File: config.mk
export PLATFORM = asap7
export DESIGN_NAME = param_stream_fifo
export DESIGN_NICKNAME = d
export VERILOG_FILES = /design/src/rtl/param_stream_fifo.sv
export SDC_FILE = /design/constraint.sdc
export NUM_CORES = 1
export LEC_CHECK = 0
export ABC_CLOCK_PERIOD_IN_PS = 400
export BUFFER_PORTS_ARGS = -buffer_cell BUFx2_ASAP7_75t_R
export CAP_MARGIN = 20
export CELL_PAD_IN_SITES_DETAIL_PLACEMENT = 1
export CELL_PAD_IN_SITES_GLOBAL_PLACEMENT = 1
export CORE_MARGIN = 1.5
export CORE_UTILIZATION = 45
export CORNER = TC
export DETAILED_ROUTE_END_ITERATION = 8
export PLACE_DENSITY_LB_ADDON = 0.1
export REMOVE_ABC_BUFFERS = 1
export SLEW_MARGIN = 10
export SYNTH_ARGS = -nofsm -noshare
export SYNTH_HDL_FRONTEND = slang
export SYNTH_SLANG_ARGS = --single-unit
File: constraint.sdc
# times in ps, capacitances in fF
create_clock -name clk -period 400 [get_ports clk]
set_input_delay 40 -clock clk [delete_from_list [all_inputs] [get_ports clk]]
set_output_delay 40 -clock clk [all_outputs]
set_load 0.5 [all_outputs]
File: src/rtl/param_stream_fifo.sv
// rtl/param_stream_fifo.sv - parameterised first-word-fall-through stream FIFO with preload and flush
//
// Ports:
//   clk, rst        rising-edge clock, synchronous active-high reset
//   flush           synchronous soft clear back to the preload state
//   din_*           write stream (valid/ready/data/eot); din_eot[1] may act as flush
//   dout_*          read stream (valid/ready/data/eot), head entry shown combinationally
//   level           current occupancy, 0..DEPTH
//   almost_full     level >= AF_LEVEL
//   almost_empty    level <= AE_LEVEL

module param_stream_fifo #(
  parameter int W_DATA       = 8,
  parameter int DEPTH        = 32,
  parameter int PRELOAD      = 4,
  parameter int AF_LEVEL     = DEPTH - 4,
  parameter int AE_LEVEL     = 4,
  parameter bit FLUSH_ON_EOT = 1'b1
) (
  input  logic                       clk,
  input  logic                       rst,
  input  logic                       flush,
  input  logic                       din_valid,
  output logic                       din_ready,
  input  logic [W_DATA-1:0]          din_data,
  input  logic [1:0]                 din_eot,
  output logic                       dout_valid,
  input  logic                       dout_ready,
  output logic [W_DATA-1:0]          dout_data,
  output logic [1:0]                 dout_eot,
  output logic [$clog2(DEPTH+1)-1:0] level,
  output logic                       almost_full,
  output logic                       almost_empty
);

  localparam int LW = $clog2(DEPTH + 1);
  localparam int PW = (DEPTH > 2) ? $clog2(DEPTH) : 1;
  localparam int EW = W_DATA + 2;

  localparam logic [LW-1:0] LVL_FULL = LW'(DEPTH);
  localparam logic [LW-1:0] LVL_PRE  = LW'(PRELOAD);
  localparam logic [LW-1:0] LVL_AF   = LW'(AF_LEVEL);
  localparam logic [LW-1:0] LVL_AE   = LW'(AE_LEVEL);
  localparam logic [LW-1:0] LVL_ONE  = LW'(1);
  localparam logic [PW-1:0] PTR_LAST = PW'(DEPTH - 1);
  localparam logic [PW-1:0] PTR_PRE  = PW'(PRELOAD % DEPTH);
  localparam logic [PW-1:0] PTR_ONE  = PW'(1);

  if (DEPTH < 2) begin : g_bad_depth
    $error("param_stream_fifo: DEPTH must be >= 2");
  end
  if (PRELOAD < 0 || PRELOAD > DEPTH) begin : g_bad_preload
    $error("param_stream_fifo: PRELOAD must be in 0..DEPTH");
  end
  if (AF_LEVEL < 1 || AF_LEVEL > DEPTH) begin : g_bad_af
    $error("param_stream_fifo: AF_LEVEL must be in 1..DEPTH");
  end
  if (AE_LEVEL < 0 || AE_LEVEL > DEPTH - 1) begin : g_bad_ae
    $error("param_stream_fifo: AE_LEVEL must be in 0..DEPTH-1");
  end
  if (W_DATA < 1) begin : g_bad_width
    $error("param_stream_fifo: W_DATA must be >= 1");
  end

  logic [EW-1:0] mem [DEPTH];
  logic [PW-1:0] rd_ptr;
  logic [PW-1:0] wr_ptr;
  logic          flush_now;
  logic          wr_en;
  logic          rd_en;

  assign dout_valid   = (level != '0);
  // A full FIFO still accepts a beat when the head is leaving in the same cycle.
  assign din_ready    = (level != LVL_FULL) | dout_ready;
  assign almost_full  = (level >= LVL_AF);
  assign almost_empty = (level <= LVL_AE);

  // An end-of-transfer beat with eot[1] set is consumed as a flush, never stored.
  assign flush_now = flush | (FLUSH_ON_EOT & din_valid & din_eot[1]);
  assign wr_en     = din_valid & din_ready & ~flush_now;
  assign rd_en     = dout_valid & dout_ready & ~flush_now;

  // Head entry is driven straight from storage: first-word-fall-through.
  assign {dout_eot, dout_data} = mem[rd_ptr];

  always_ff @(posedge clk) begin
    if (rst || flush_now) begin
      // Preload entries are simply the zeroed slots between rd_ptr and wr_ptr.
      rd_ptr <= '0;
      wr_ptr <= PTR_PRE;
      level  <= LVL_PRE;
      for (int i = 0; i < DEPTH; i++) begin
        mem[i] <= '0;
      end
    end else begin
      if (wr_en) begin
        mem[wr_ptr] <= {din_eot, din_data};
        wr_ptr      <= (wr_ptr == PTR_LAST) ? '0 : wr_ptr + PTR_ONE;
      end
      if (rd_en) begin
        rd_ptr <= (rd_ptr == PTR_LAST) ? '0 : rd_ptr + PTR_ONE;
      end
      case ({wr_en, rd_en})
        2'b10:   level <= level + LVL_ONE;
        2'b01:   level <= level - LVL_ONE;
        default: level <= level;
      endcase
    end
  end

endmodule

==> impl_metrics.xml, run 1 <==
<?xml version="1.0" encoding="UTF-8"?>
<metrics>
  <group name="status">
    <metric name="status" unit="">complete, but fails checks</metric>
    <metric name="violations" unit="">negative setup slack</metric>
  </group>
  <group name="final_layout">
    <metric name="area_delta_synth_final" unit="%">5.25</metric>
    <metric name="multiInputGateArea" unit="um^2">124</metric>
    <metric name="antenna_cells" unit="">0</metric>
    <metric name="seq_area" unit="um^2">99.5</metric>
    <metric name="final_layout_size_suffix_gt1_frac" unit="">0.250</metric>
    <metric name="layout.cell_area.non_filler" unit="um^2">264</metric>
    <metric name="instances_no_fill" unit="">2252</metric>
    <metric name="nets" unit="">2081</metric>
    <metric name="n_fill_cell" unit="">3704</metric>
  </group>
  <group name="placed_design">
    <metric name="dpl_cell_area" unit="um^2">250</metric>
    <metric name="place_hpwl" unit="um">4220</metric>
    <metric name="place.gp.congestion" unit="">0.566</metric>
    <metric name="port-buffer-count" unit="">34</metric>
    <metric name="dp_cells" unit="">2189</metric>
  </group>
  <group name="timing">
    <metric name="finalSetupViolCount" unit="">10</metric>
    <metric name="slew_violations" unit="">0</metric>
    <metric name="fin_ws" unit="ps">-67.2</metric>
    <metric name="worst-slew-pin-transition" unit="ps">234</metric>
    <metric name="min_period_over_period" unit="">1.17</metric>
    <metric name="report.final.hold_viol_count" unit="">0</metric>
    <metric name="timing.final.crit_period" unit="ps">467</metric>
    <metric name="skew" unit="ps">9.34</metric>
    <metric name="worst_hold_check_slack" unit="ps">20.7</metric>
    <metric name="slew_headroom" unit="">0.268</metric>
    <metric name="achievable_frequency" unit="MHz">2140</metric>
    <metric name="unrepaired_setup_endpoints_after_global_routing" unit="">true</metric>
  </group>
  <group name="drt">
    <metric name="detail_route.drc_violations" unit="">0</metric>
    <metric name="drt-initial-drc-count" unit="">487</metric>
    <metric name="route.layer.m2.wl" unit="um">2900</metric>
    <metric name="antenna_violating_nets_post_route" unit="">0</metric>
    <metric name="drt-pass1-iter-count" unit="">7</metric>
    <metric name="detailroute.wirelength.m3" unit="um">3580</metric>
    <metric name="drt-total-wl" unit="um">7090</metric>
    <metric name="vias_per_cell" unit="">8.54</metric>
    <metric name="m4RoutedLength" unit="um">522</metric>
    <metric name="routed_wire_length_per_instance" unit="um">3.15</metric>
    <metric name="via_count" unit="">19200</metric>
  </group>
  <group name="clock_tree">
    <metric name="cts_h_tree_lvls" unit="">1</metric>
    <metric name="cts_buffer_count" unit="">20</metric>
    <metric name="clock-root-buffer" unit="">BUFx8_ASAP7_75t_R</metric>
    <metric name="cts_sinks" unit="">341</metric>
    <metric name="clock_path_buffers" unit="">3</metric>
    <metric name="clkSlewWorstSetupHoldPaths" unit="ps">17</metric>
    <metric name="clk-insertion-delay-late" unit="ps">92</metric>
    <metric name="cts_tree" unit="">done</metric>
  </group>
  <group name="grt">
    <metric name="grt_total_ovfl" unit="">0</metric>
    <metric name="groute.layer.m4.usage" unit="">0.0144</metric>
    <metric name="global_route.peak_usage_layer" unit="">M2</metric>
    <metric name="globalRoutem2Util" unit="">0.285</metric>
    <metric name="groute.layer.m3.usage" unit="">0.244</metric>
    <metric name="via_count_of_the_first_global_routing_pass" unit="">17100</metric>
    <metric name="first_pass_grt_wire_length" unit="um">10200</metric>
    <metric name="largest_net_degree_at_the_start_of_global_routing" unit="">105</metric>
    <metric name="track_usage" unit="">0.115</metric>
  </group>
  <group name="run">
    <metric name="max_cap_viols" unit="">0</metric>
  </group>
  <group name="floorplanning">
    <metric name="die_height" unit="um">26.6</metric>
    <metric name="die_width" unit="um">26.6</metric>
    <metric name="initial_utilization" unit="">0.453</metric>
    <metric name="rows" unit="">87</metric>
    <metric name="core_area" unit="um^2">554</metric>
    <metric name="ioPinCount" unit="">35</metric>
    <metric name="die_area" unit="um^2">708</metric>
  </group>
  <group name="worst_hold_path">
    <metric name="timing.hold.worst.class" unit="">in -&gt; reg</metric>
  </group>
  <group name="synth">
    <metric name="yosysUniqueCellTypes" unit="">37</metric>
    <metric name="synth_compound_gate_area_share" unit="">0.233</metric>
    <metric name="syn-instance-count" unit="">2114</metric>
    <metric name="sequential_share_of_the_synthesized_area" unit="">0.396</metric>
    <metric name="synth_area_per_cell" unit="um^2">0.119</metric>
    <metric name="yosys_warning_count" unit="">1</metric>
    <metric name="synth_seq_cells" unit="">341</metric>
    <metric name="largest_family_of_logic_cells_by_synthesized_area" unit="">simple AND/OR/NAND/NOR gates</metric>
    <metric name="post_synth_fa_ha_maj_area_fraction" unit="">0.000813</metric>
    <metric name="synth_simple_gate_area_frac" unit="">0.256</metric>
    <metric name="post_synth_instance_area" unit="um^2">251</metric>
    <metric name="yosys.area_share.xor_xnor" unit="">0.00319</metric>
  </group>
  <group name="worst_setup_path">
    <metric name="critical_path_class" unit="">reg -&gt; out</metric>
    <metric name="cp-start-kind" unit="">register</metric>
    <metric name="cp_data_required_time" unit="ps">360</metric>
    <metric name="crit_fanout" unit="">38</metric>
    <metric name="critical_path.endpoint_type" unit="">primary output</metric>
    <metric name="worst-endpoint-arrival" unit="ps">427</metric>
  </group>
  <group name="power_and_ir_drop">
    <metric name="power" unit="W">0.00183</metric>
    <metric name="power.share.sequential" unit="">0.552</metric>
    <metric name="peak_ir_drop_on_the_vdd_network" unit="uV">2860</metric>
    <metric name="p_switching" unit="W">0.000422</metric>
    <metric name="cellPowerDensity" unit="mW/mm^2">6940</metric>
    <metric name="combinational_power_share" unit="">0.038</metric>
    <metric name="switching_fraction" unit="">0.230</metric>
    <metric name="power.clock.fraction" unit="">0.409</metric>
    <metric name="power.static_leakage" unit="nW">293</metric>
    <metric name="p_int" unit="W">0.00141</metric>
  </group>
</metrics>
[stage by stage]
step	util	TNS, ps	worst slack (ps)
finish	0.477	-630	-67.2
global route	0.477	-729	-75.3
CTS	0.472	-598	-63.5
detailed placement	0.452	0	25.0
global placement	0.452	0	28.3
floorplan	-	-129215	-915
[routing by layer]
layer	part of all wire	vias to the layer above
M6	0.00028	0
M3	0.51	1040
M7	0	-
M1	-	7058
M2	0.41	11100
M5	0.012	2
M4	0.074	77
[logic make-up (layout without fill, tap and decap cells)]
family / Yosys count / after routing
fa+ha+maj: 1 / 1
buf+inv: 485 / 449
compound gates: 569 / 569
xor+xnor: 5 / 5
simple gates: 713 / 713
flops: 341 / 341
[cell type report]
cell class	count	share of cell area
clock buffer	31	0.0281
clock inverter	4	0.00110
inverter	297	0.0496
multi-input combinational	1288	0.470
sequential	341	0.377
tap	174	0.0192
timing repair buffer	117	0.0558
[timing repair]
item	in CTS	in global routing
endpoints found under the setup margin	10	10
pin swaps	16	31
hold buffers	1	0
cloned	10	5
gates resized for setup	43	20
setup buffers	9	3
endpoints found under the hold margin	1	0
[power groups by stage]
stage	clock network (W)	logic, W	registers [W]
6_report	0.000751	0.0000705	0.00101
5_1_grt	0.000779	0.0000734	0.00101
4_1_cts	0.000753	0.0000702	0.00102
3_5_place_dp	0	0.0000693	0.00105
3_3_place_gp	0	0.0000690	0.00105
2_1_floorplan	0	0.0000313	0.00105
[cells in the mapped netlist]
| cell | n | area [um^2] |
|---|---|---|
| AND2x2_ASAP7_75t_R | 65 | 5.69 |
| AND2x4_ASAP7_75t_R | 1 | 0.146 |
| AND3x1_ASAP7_75t_R | 274 | 24.0 |
| AND4x1_ASAP7_75t_R | 4 | 0.408 |
| AND4x2_ASAP7_75t_R | 1 | 0.117 |
| AND5x1_ASAP7_75t_R | 3 | 0.350 |
| AND5x2_ASAP7_75t_R | 3 | 0.875 |
| AO211x2_ASAP7_75t_R | 1 | 0.233 |
| AO21x1_ASAP7_75t_R | 278 | 24.3 |
| AO21x2_ASAP7_75t_R | 28 | 2.86 |
| AO221x1_ASAP7_75t_R | 5 | 0.729 |
| AO22x1_ASAP7_75t_R | 9 | 1.18 |
| AO33x2_ASAP7_75t_R | 10 | 1.46 |
| AOI211x1_ASAP7_75t_R | 1 | 0.175 |
| BUFx12f_ASAP7_75t_R | 2 | 0.525 |
| BUFx2_ASAP7_75t_R | 176 | 12.8 |
| BUFx3_ASAP7_75t_R | 2 | 0.175 |
| BUFx4f_ASAP7_75t_R | 1 | 0.117 |
| BUFx6f_ASAP7_75t_R | 7 | 1.02 |
| DFFHQNx1_ASAP7_75t_R | 341 | 99.4 |
| FAx1_ASAP7_75t_R | 1 | 0.204 |
| INVx1_ASAP7_75t_R | 295 | 12.9 |
| INVx4_ASAP7_75t_R | 2 | 0.175 |
| NAND2x1_ASAP7_75t_R | 155 | 13.6 |
| NAND2x2_ASAP7_75t_R | 9 | 1.31 |
| NOR2x1_ASAP7_75t_R | 73 | 6.39 |
| NOR3x1_ASAP7_75t_R | 2 | 0.321 |
| OA211x2_ASAP7_75t_R | 213 | 24.8 |
| OA21x2_ASAP7_75t_R | 17 | 1.74 |
| OA31x2_ASAP7_75t_R | 1 | 0.219 |
| OAI21x1_ASAP7_75t_R | 6 | 0.700 |
| OR2x2_ASAP7_75t_R | 3 | 0.262 |
| OR3x1_ASAP7_75t_R | 95 | 8.31 |
| OR4x1_ASAP7_75t_R | 18 | 1.84 |
| OR5x1_ASAP7_75t_R | 7 | 0.816 |
| XNOR2x2_ASAP7_75t_R | 3 | 0.481 |
| XOR2x2_ASAP7_75t_R | 2 | 0.321 |
[critical path, cell delays in order, from the launching register on]
cell,delay (ps)
DFFHQNx3_ASAP7_75t_R,89
BUFx12f_ASAP7_75t_R,30
BUFx6f_ASAP7_75t_R,27
OA211x2_ASAP7_75t_R,51
OR3x1_ASAP7_75t_R,33
OA21x2_ASAP7_75t_R,22
AO221x1_ASAP7_75t_R,36
BUFx3_ASAP7_75t_R,23
[final timing paths]
kind	depth (start not counted)	endpoint	slack, ps	from
setup / recovery	7	dout_data[3]	-67	register
hold / removal	6	level[5]	21	dout_ready
setup reg to reg	7	mem[30][4]	17	level[0]
hold reg to reg	2	mem[27][9]	59	mem[27][9]
[state kept, by name (all words and copies together), names as in the netlist, named ones only]
signal  flops
mem       320
level       6
wr_ptr      5
rd_ptr      5
[cell usage in the layout (no fill, tap or decap), types with 3 or more instances in the layout]
master	n
BUFx3_ASAP7_75t_R	52
XNOR2x2_ASAP7_75t_R	3
NAND2x2_ASAP7_75t_R	13
OR4x1_ASAP7_75t_R	18
BUFx10_ASAP7_75t_R	5
NOR2x1_ASAP7_75t_R	73
OR5x1_ASAP7_75t_R	7
OA21x2_ASAP7_75t_R	17
AND2x2_ASAP7_75t_R	65
BUFx2_ASAP7_75t_R	30
BUFx8_ASAP7_75t_R	3
OAI21x1_ASAP7_75t_R	6
OR2x2_ASAP7_75t_R	3
AO21x1_ASAP7_75t_R	278
BUFx16f_ASAP7_75t_R	20
DFFHQNx1_ASAP7_75t_R	339
OA211x2_ASAP7_75t_R	213
AND5x2_ASAP7_75t_R	3
BUFx6f_ASAP7_75t_R	18
AND5x1_ASAP7_75t_R	3
AND3x1_ASAP7_75t_R	273
AO21x2_ASAP7_75t_R	28
INVx1_ASAP7_75t_R	294
AO221x1_ASAP7_75t_R	5
AO33x2_ASAP7_75t_R	10
BUFx4f_ASAP7_75t_R	4
NAND2x1_ASAP7_75t_R	151
OR3x1_ASAP7_75t_R	95
BUFx12f_ASAP7_75t_R	15
AO22x1_ASAP7_75t_R	9
INVx3_ASAP7_75t_R	4
AND4x1_ASAP7_75t_R	4
(Power assumes the default switching activity.)
==> inputs of run 2 (changes only) <==
Settings changed: ABC_CLOCK_PERIOD_IN_PS 400 to 600, BUFFER_PORTS_ARGS -buffer_cell BUFx2_ASAP7_75t_R to -buffer_cell BUFx3_ASAP7_75t_R.
Clock period 400 ps to 600 ps, I/O delays scaled along.
==> run 2 against run 1 <==
The flow now finishes without violations; global-route usage is 0.56 points lower; power is 33% lower; core utilization is 1.7 points lower; combinational power is 38% lower; non-clock buffer count is 59 lower; largest cell class unchanged; clock power is 31% lower; critical path depth is 1 lower; cell area is 3.5% lower; worst setup slack better by 130 ps; highest routed layer is now M5; via count is 2.8% lower; sequential power is 33% lower.
==> impl_metrics.xml, run 2 (synthesized netlist as in run 1, its figures left out) <==
<?xml version="1.0" encoding="UTF-8"?>
<metrics>
  <group name="clock_tree">
    <metric name="post_cts_repair_resize_count" unit="">0</metric>
    <metric name="cts_sinks" unit="">341</metric>
    <metric name="clk-insertion-delay-late" unit="ps">92</metric>
    <metric name="cts-hold-fix-buffers" unit="">0</metric>
    <metric name="cts_buffer_count" unit="">21</metric>
    <metric name="cts_h_tree_lvls" unit="">1</metric>
    <metric name="clock-root-buffer" unit="">BUFx8_ASAP7_75t_R</metric>
    <metric name="post-cts-setup-buffer-count" unit="">0</metric>
    <metric name="clock_path_buffers" unit="">3</metric>
    <metric name="cts_tree" unit="">done</metric>
    <metric name="clkSlewWorstSetupHoldPaths" unit="ps">16</metric>
  </group>
  <group name="timing">
    <metric name="achievable_frequency" unit="MHz">1860</metric>
    <metric name="finalSetupViolCount" unit="">0</metric>
    <metric name="report.final.hold_viol_count" unit="">0</metric>
    <metric name="slew_headroom" unit="">0.218</metric>
    <metric name="slew_violations" unit="">0</metric>
    <metric name="skew" unit="ps">10.0</metric>
    <metric name="min_period_over_period" unit="">0.897</metric>
    <metric name="fin_ws" unit="ps">61.9</metric>
    <metric name="unrepaired_setup_endpoints_after_global_routing" unit="">false</metric>
    <metric name="timing.final.crit_period" unit="ps">538</metric>
    <metric name="worst-slew-pin-transition" unit="ps">250</metric>
  </group>
  <group name="final_layout">
    <metric name="mostFrequentLayoutCell" unit="">DFFHQNx1_ASAP7_75t_R</metric>
    <metric name="multiInputGateArea" unit="um^2">124</metric>
    <metric name="regMostFlops" unit="">mem</metric>
    <metric name="n_fill_cell" unit="">3620</metric>
    <metric name="final_layout_size_suffix_gt1_frac" unit="">0.226</metric>
    <metric name="number_of_flip_flops_under_the_largest_register_name" unit="">320</metric>
    <metric name="seq_area" unit="um^2">99.5</metric>
    <metric name="nets" unit="">2023</metric>
    <metric name="area_delta_synth_final" unit="%">1.60</metric>
    <metric name="layout_common_cells" unit="">339 x DFFHQNx1_ASAP7_75t_R, 294 x INVx1_ASAP7_75t_R, 278 x AO21x1_ASAP7_75t_R, 274 x AND3x1_ASAP7_75t_R, 213 x OA211x2_ASAP7_75t_R</metric>
    <metric name="top_regs" unit="">mem: 320 flops, level: 6 flops</metric>
    <metric name="final_util" unit="">0.460</metric>
    <metric name="antenna_cells" unit="">0</metric>
  </group>
  <group name="worst_setup_path">
    <metric name="cp_data_required_time" unit="ps">540</metric>
    <metric name="timing.critical_path.slowest_cell_delay" unit="ps">97</metric>
    <metric name="crit_fanout" unit="">80</metric>
    <metric name="worst-endpoint-arrival" unit="ps">478</metric>
    <metric name="rrSetupSlack" unit="ps">138</metric>
    <metric name="critPathBufInv" unit="">2</metric>
    <metric name="cp_cell_sequence" unit="">BUFx3 -&gt; OA211x2 -&gt; OR3x1 -&gt; AND3x1 -&gt; OR3x1 -&gt; BUFx3</metric>
    <metric name="critical_path.endpoint_type" unit="">primary output</metric>
    <metric name="crit_path_top_delay_cell" unit="">OA211x2_ASAP7_75t_R</metric>
    <metric name="critical_path_class" unit="">reg -&gt; out</metric>
    <metric name="cp_top_family" unit="">compound AO/OA/AOI/OAI gates</metric>
    <metric name="cp-start-kind" unit="">register</metric>
  </group>
  <group name="floorplanning">
    <metric name="ioPinCount" unit="">35</metric>
    <metric name="die_height" unit="um">26.6</metric>
    <metric name="rows" unit="">87</metric>
    <metric name="die_area" unit="um^2">708</metric>
    <metric name="initial_utilization" unit="">0.453</metric>
    <metric name="core_area" unit="um^2">554</metric>
    <metric name="die_width" unit="um">26.6</metric>
  </group>
  <group name="placed_design">
    <metric name="place.gp.congestion" unit="">0.571</metric>
    <metric name="place_hpwl" unit="um">4020</metric>
    <metric name="detailedPlace.worstSlack" unit="ps">154</metric>
    <metric name="port-buffer-count" unit="">34</metric>
  </group>
  <group name="drt">
    <metric name="antenna_violating_nets_post_route" unit="">0</metric>
    <metric name="drt-total-wl" unit="um">6640</metric>
    <metric name="vias_per_cell" unit="">8.52</metric>
    <metric name="routed_wire_length_per_instance" unit="um">3.02</metric>
    <metric name="drt-initial-drc-count" unit="">552</metric>
    <metric name="drt-pass1-iter-count" unit="">6</metric>
    <metric name="detail_route.drc_violations" unit="">0</metric>
    <metric name="via_count" unit="">18700</metric>
  </group>
  <group name="grt">
    <metric name="largest_net_degree_at_the_start_of_global_routing" unit="">90</metric>
    <metric name="grt_total_ovfl" unit="">0</metric>
    <metric name="track_usage" unit="">0.109</metric>
    <metric name="first_pass_grt_wire_length" unit="um">9780</metric>
    <metric name="via_count_of_the_first_global_routing_pass" unit="">16500</metric>
  </group>
  <group name="power_and_ir_drop">
    <metric name="power.share.sequential" unit="">0.547</metric>
    <metric name="power.clock.fraction" unit="">0.418</metric>
    <metric name="switching_fraction" unit="">0.227</metric>
    <metric name="cellPowerDensity" unit="mW/mm^2">4850</metric>
    <metric name="power" unit="W">0.00124</metric>
    <metric name="p_int" unit="W">0.000956</metric>
    <metric name="power.static_leakage" unit="nW">267</metric>
    <metric name="peak_ir_drop_on_the_vdd_network" unit="uV">1900</metric>
    <metric name="p_switching" unit="W">0.000281</metric>
    <metric name="combinational_power_share" unit="">0.035</metric>
  </group>
  <group name="run">
    <metric name="max_cap_viols" unit="">0</metric>
  </group>
  <group name="worst_hold_path">
    <metric name="timing.hold.worst.class" unit="">in -&gt; reg</metric>
  </group>
  <group name="status">
    <metric name="status" unit="">finished clean</metric>
  </group>
</metrics>
==> run 2: cell count changes in the layout (fill, tap and decap cells not counted), sizes merged <==
cell	before	now
BUF	148	94
INV	301	298
==> run 2: layout make-up <==
type / count / area share
Clock buffer: 36 / 0.0316
Clock inverter: 1 / 0.000286
Inverter: 297 / 0.0513
Multi-Input combinational cell: 1288 / 0.486
Sequential cell: 341 / 0.390
Tap cell: 174 / 0.0199
Timing Repair Buffer: 58 / 0.0213
==> run 2: per-stage QoR <==
step	cell area, um^2	hold WS (ps)	cells	TNS (ps)
after global placement	247	58.8	2158	0
final	255	22.9	2195	0
after global routing	255	22.6	2195	0
after floorplan	236	57.6	1926	-74495
after detailed placement	247	59.4	2158	0
after CTS	255	18.1	2195	0
==> run 2: tightest hold or removal path: cells and delay by family <==
| family | cells | cell delay, ps |
|---|---|---|
| AO/OA/AOI/OAI | 1 | 8 |
| buffers and inverters | 2 | 27 |
| AND/OR/NAND/NOR | 2 | 31 |
==> run 2: path summary, 6_finish.rpt <==
check / startpoint / cells past startpoint / end
setup / recovery: register / 6 / dout_data[1]
hold / removal: dout_ready / 5 / level[5]
setup reg to reg: level[3] / 6 / mem[10][9]
hold reg to reg: mem[2][9] / 2 / mem[2][9]
==> run 2: per-layer routing <==
layer | global-route usage | vias to the layer above | wire, um
M7 | 0 | - | 0
M6 | 0 | 0 | 0
M5 | 0.0120 | 0 | 94
M4 | 0.0139 | 69 | 435
M3 | 0.231 | 854 | 3350
M2 | 0.271 | 10800 | 2760
M1 | - | 6943 | -
==> run 2: power by group through the flow <==
stage | Clock, W | Sequential [W] | Combinational, W
final | 0.000517 | 0.000676 | 0.0000437
after global routing | 0.000537 | 0.000675 | 0.0000459
after CTS | 0.000519 | 0.000678 | 0.0000440
after detailed placement | 0 | 0.000699 | 0.0000439
after global placement | 0 | 0.000699 | 0.0000437
after floorplan | 0 | 0.000700 | 0.0000210
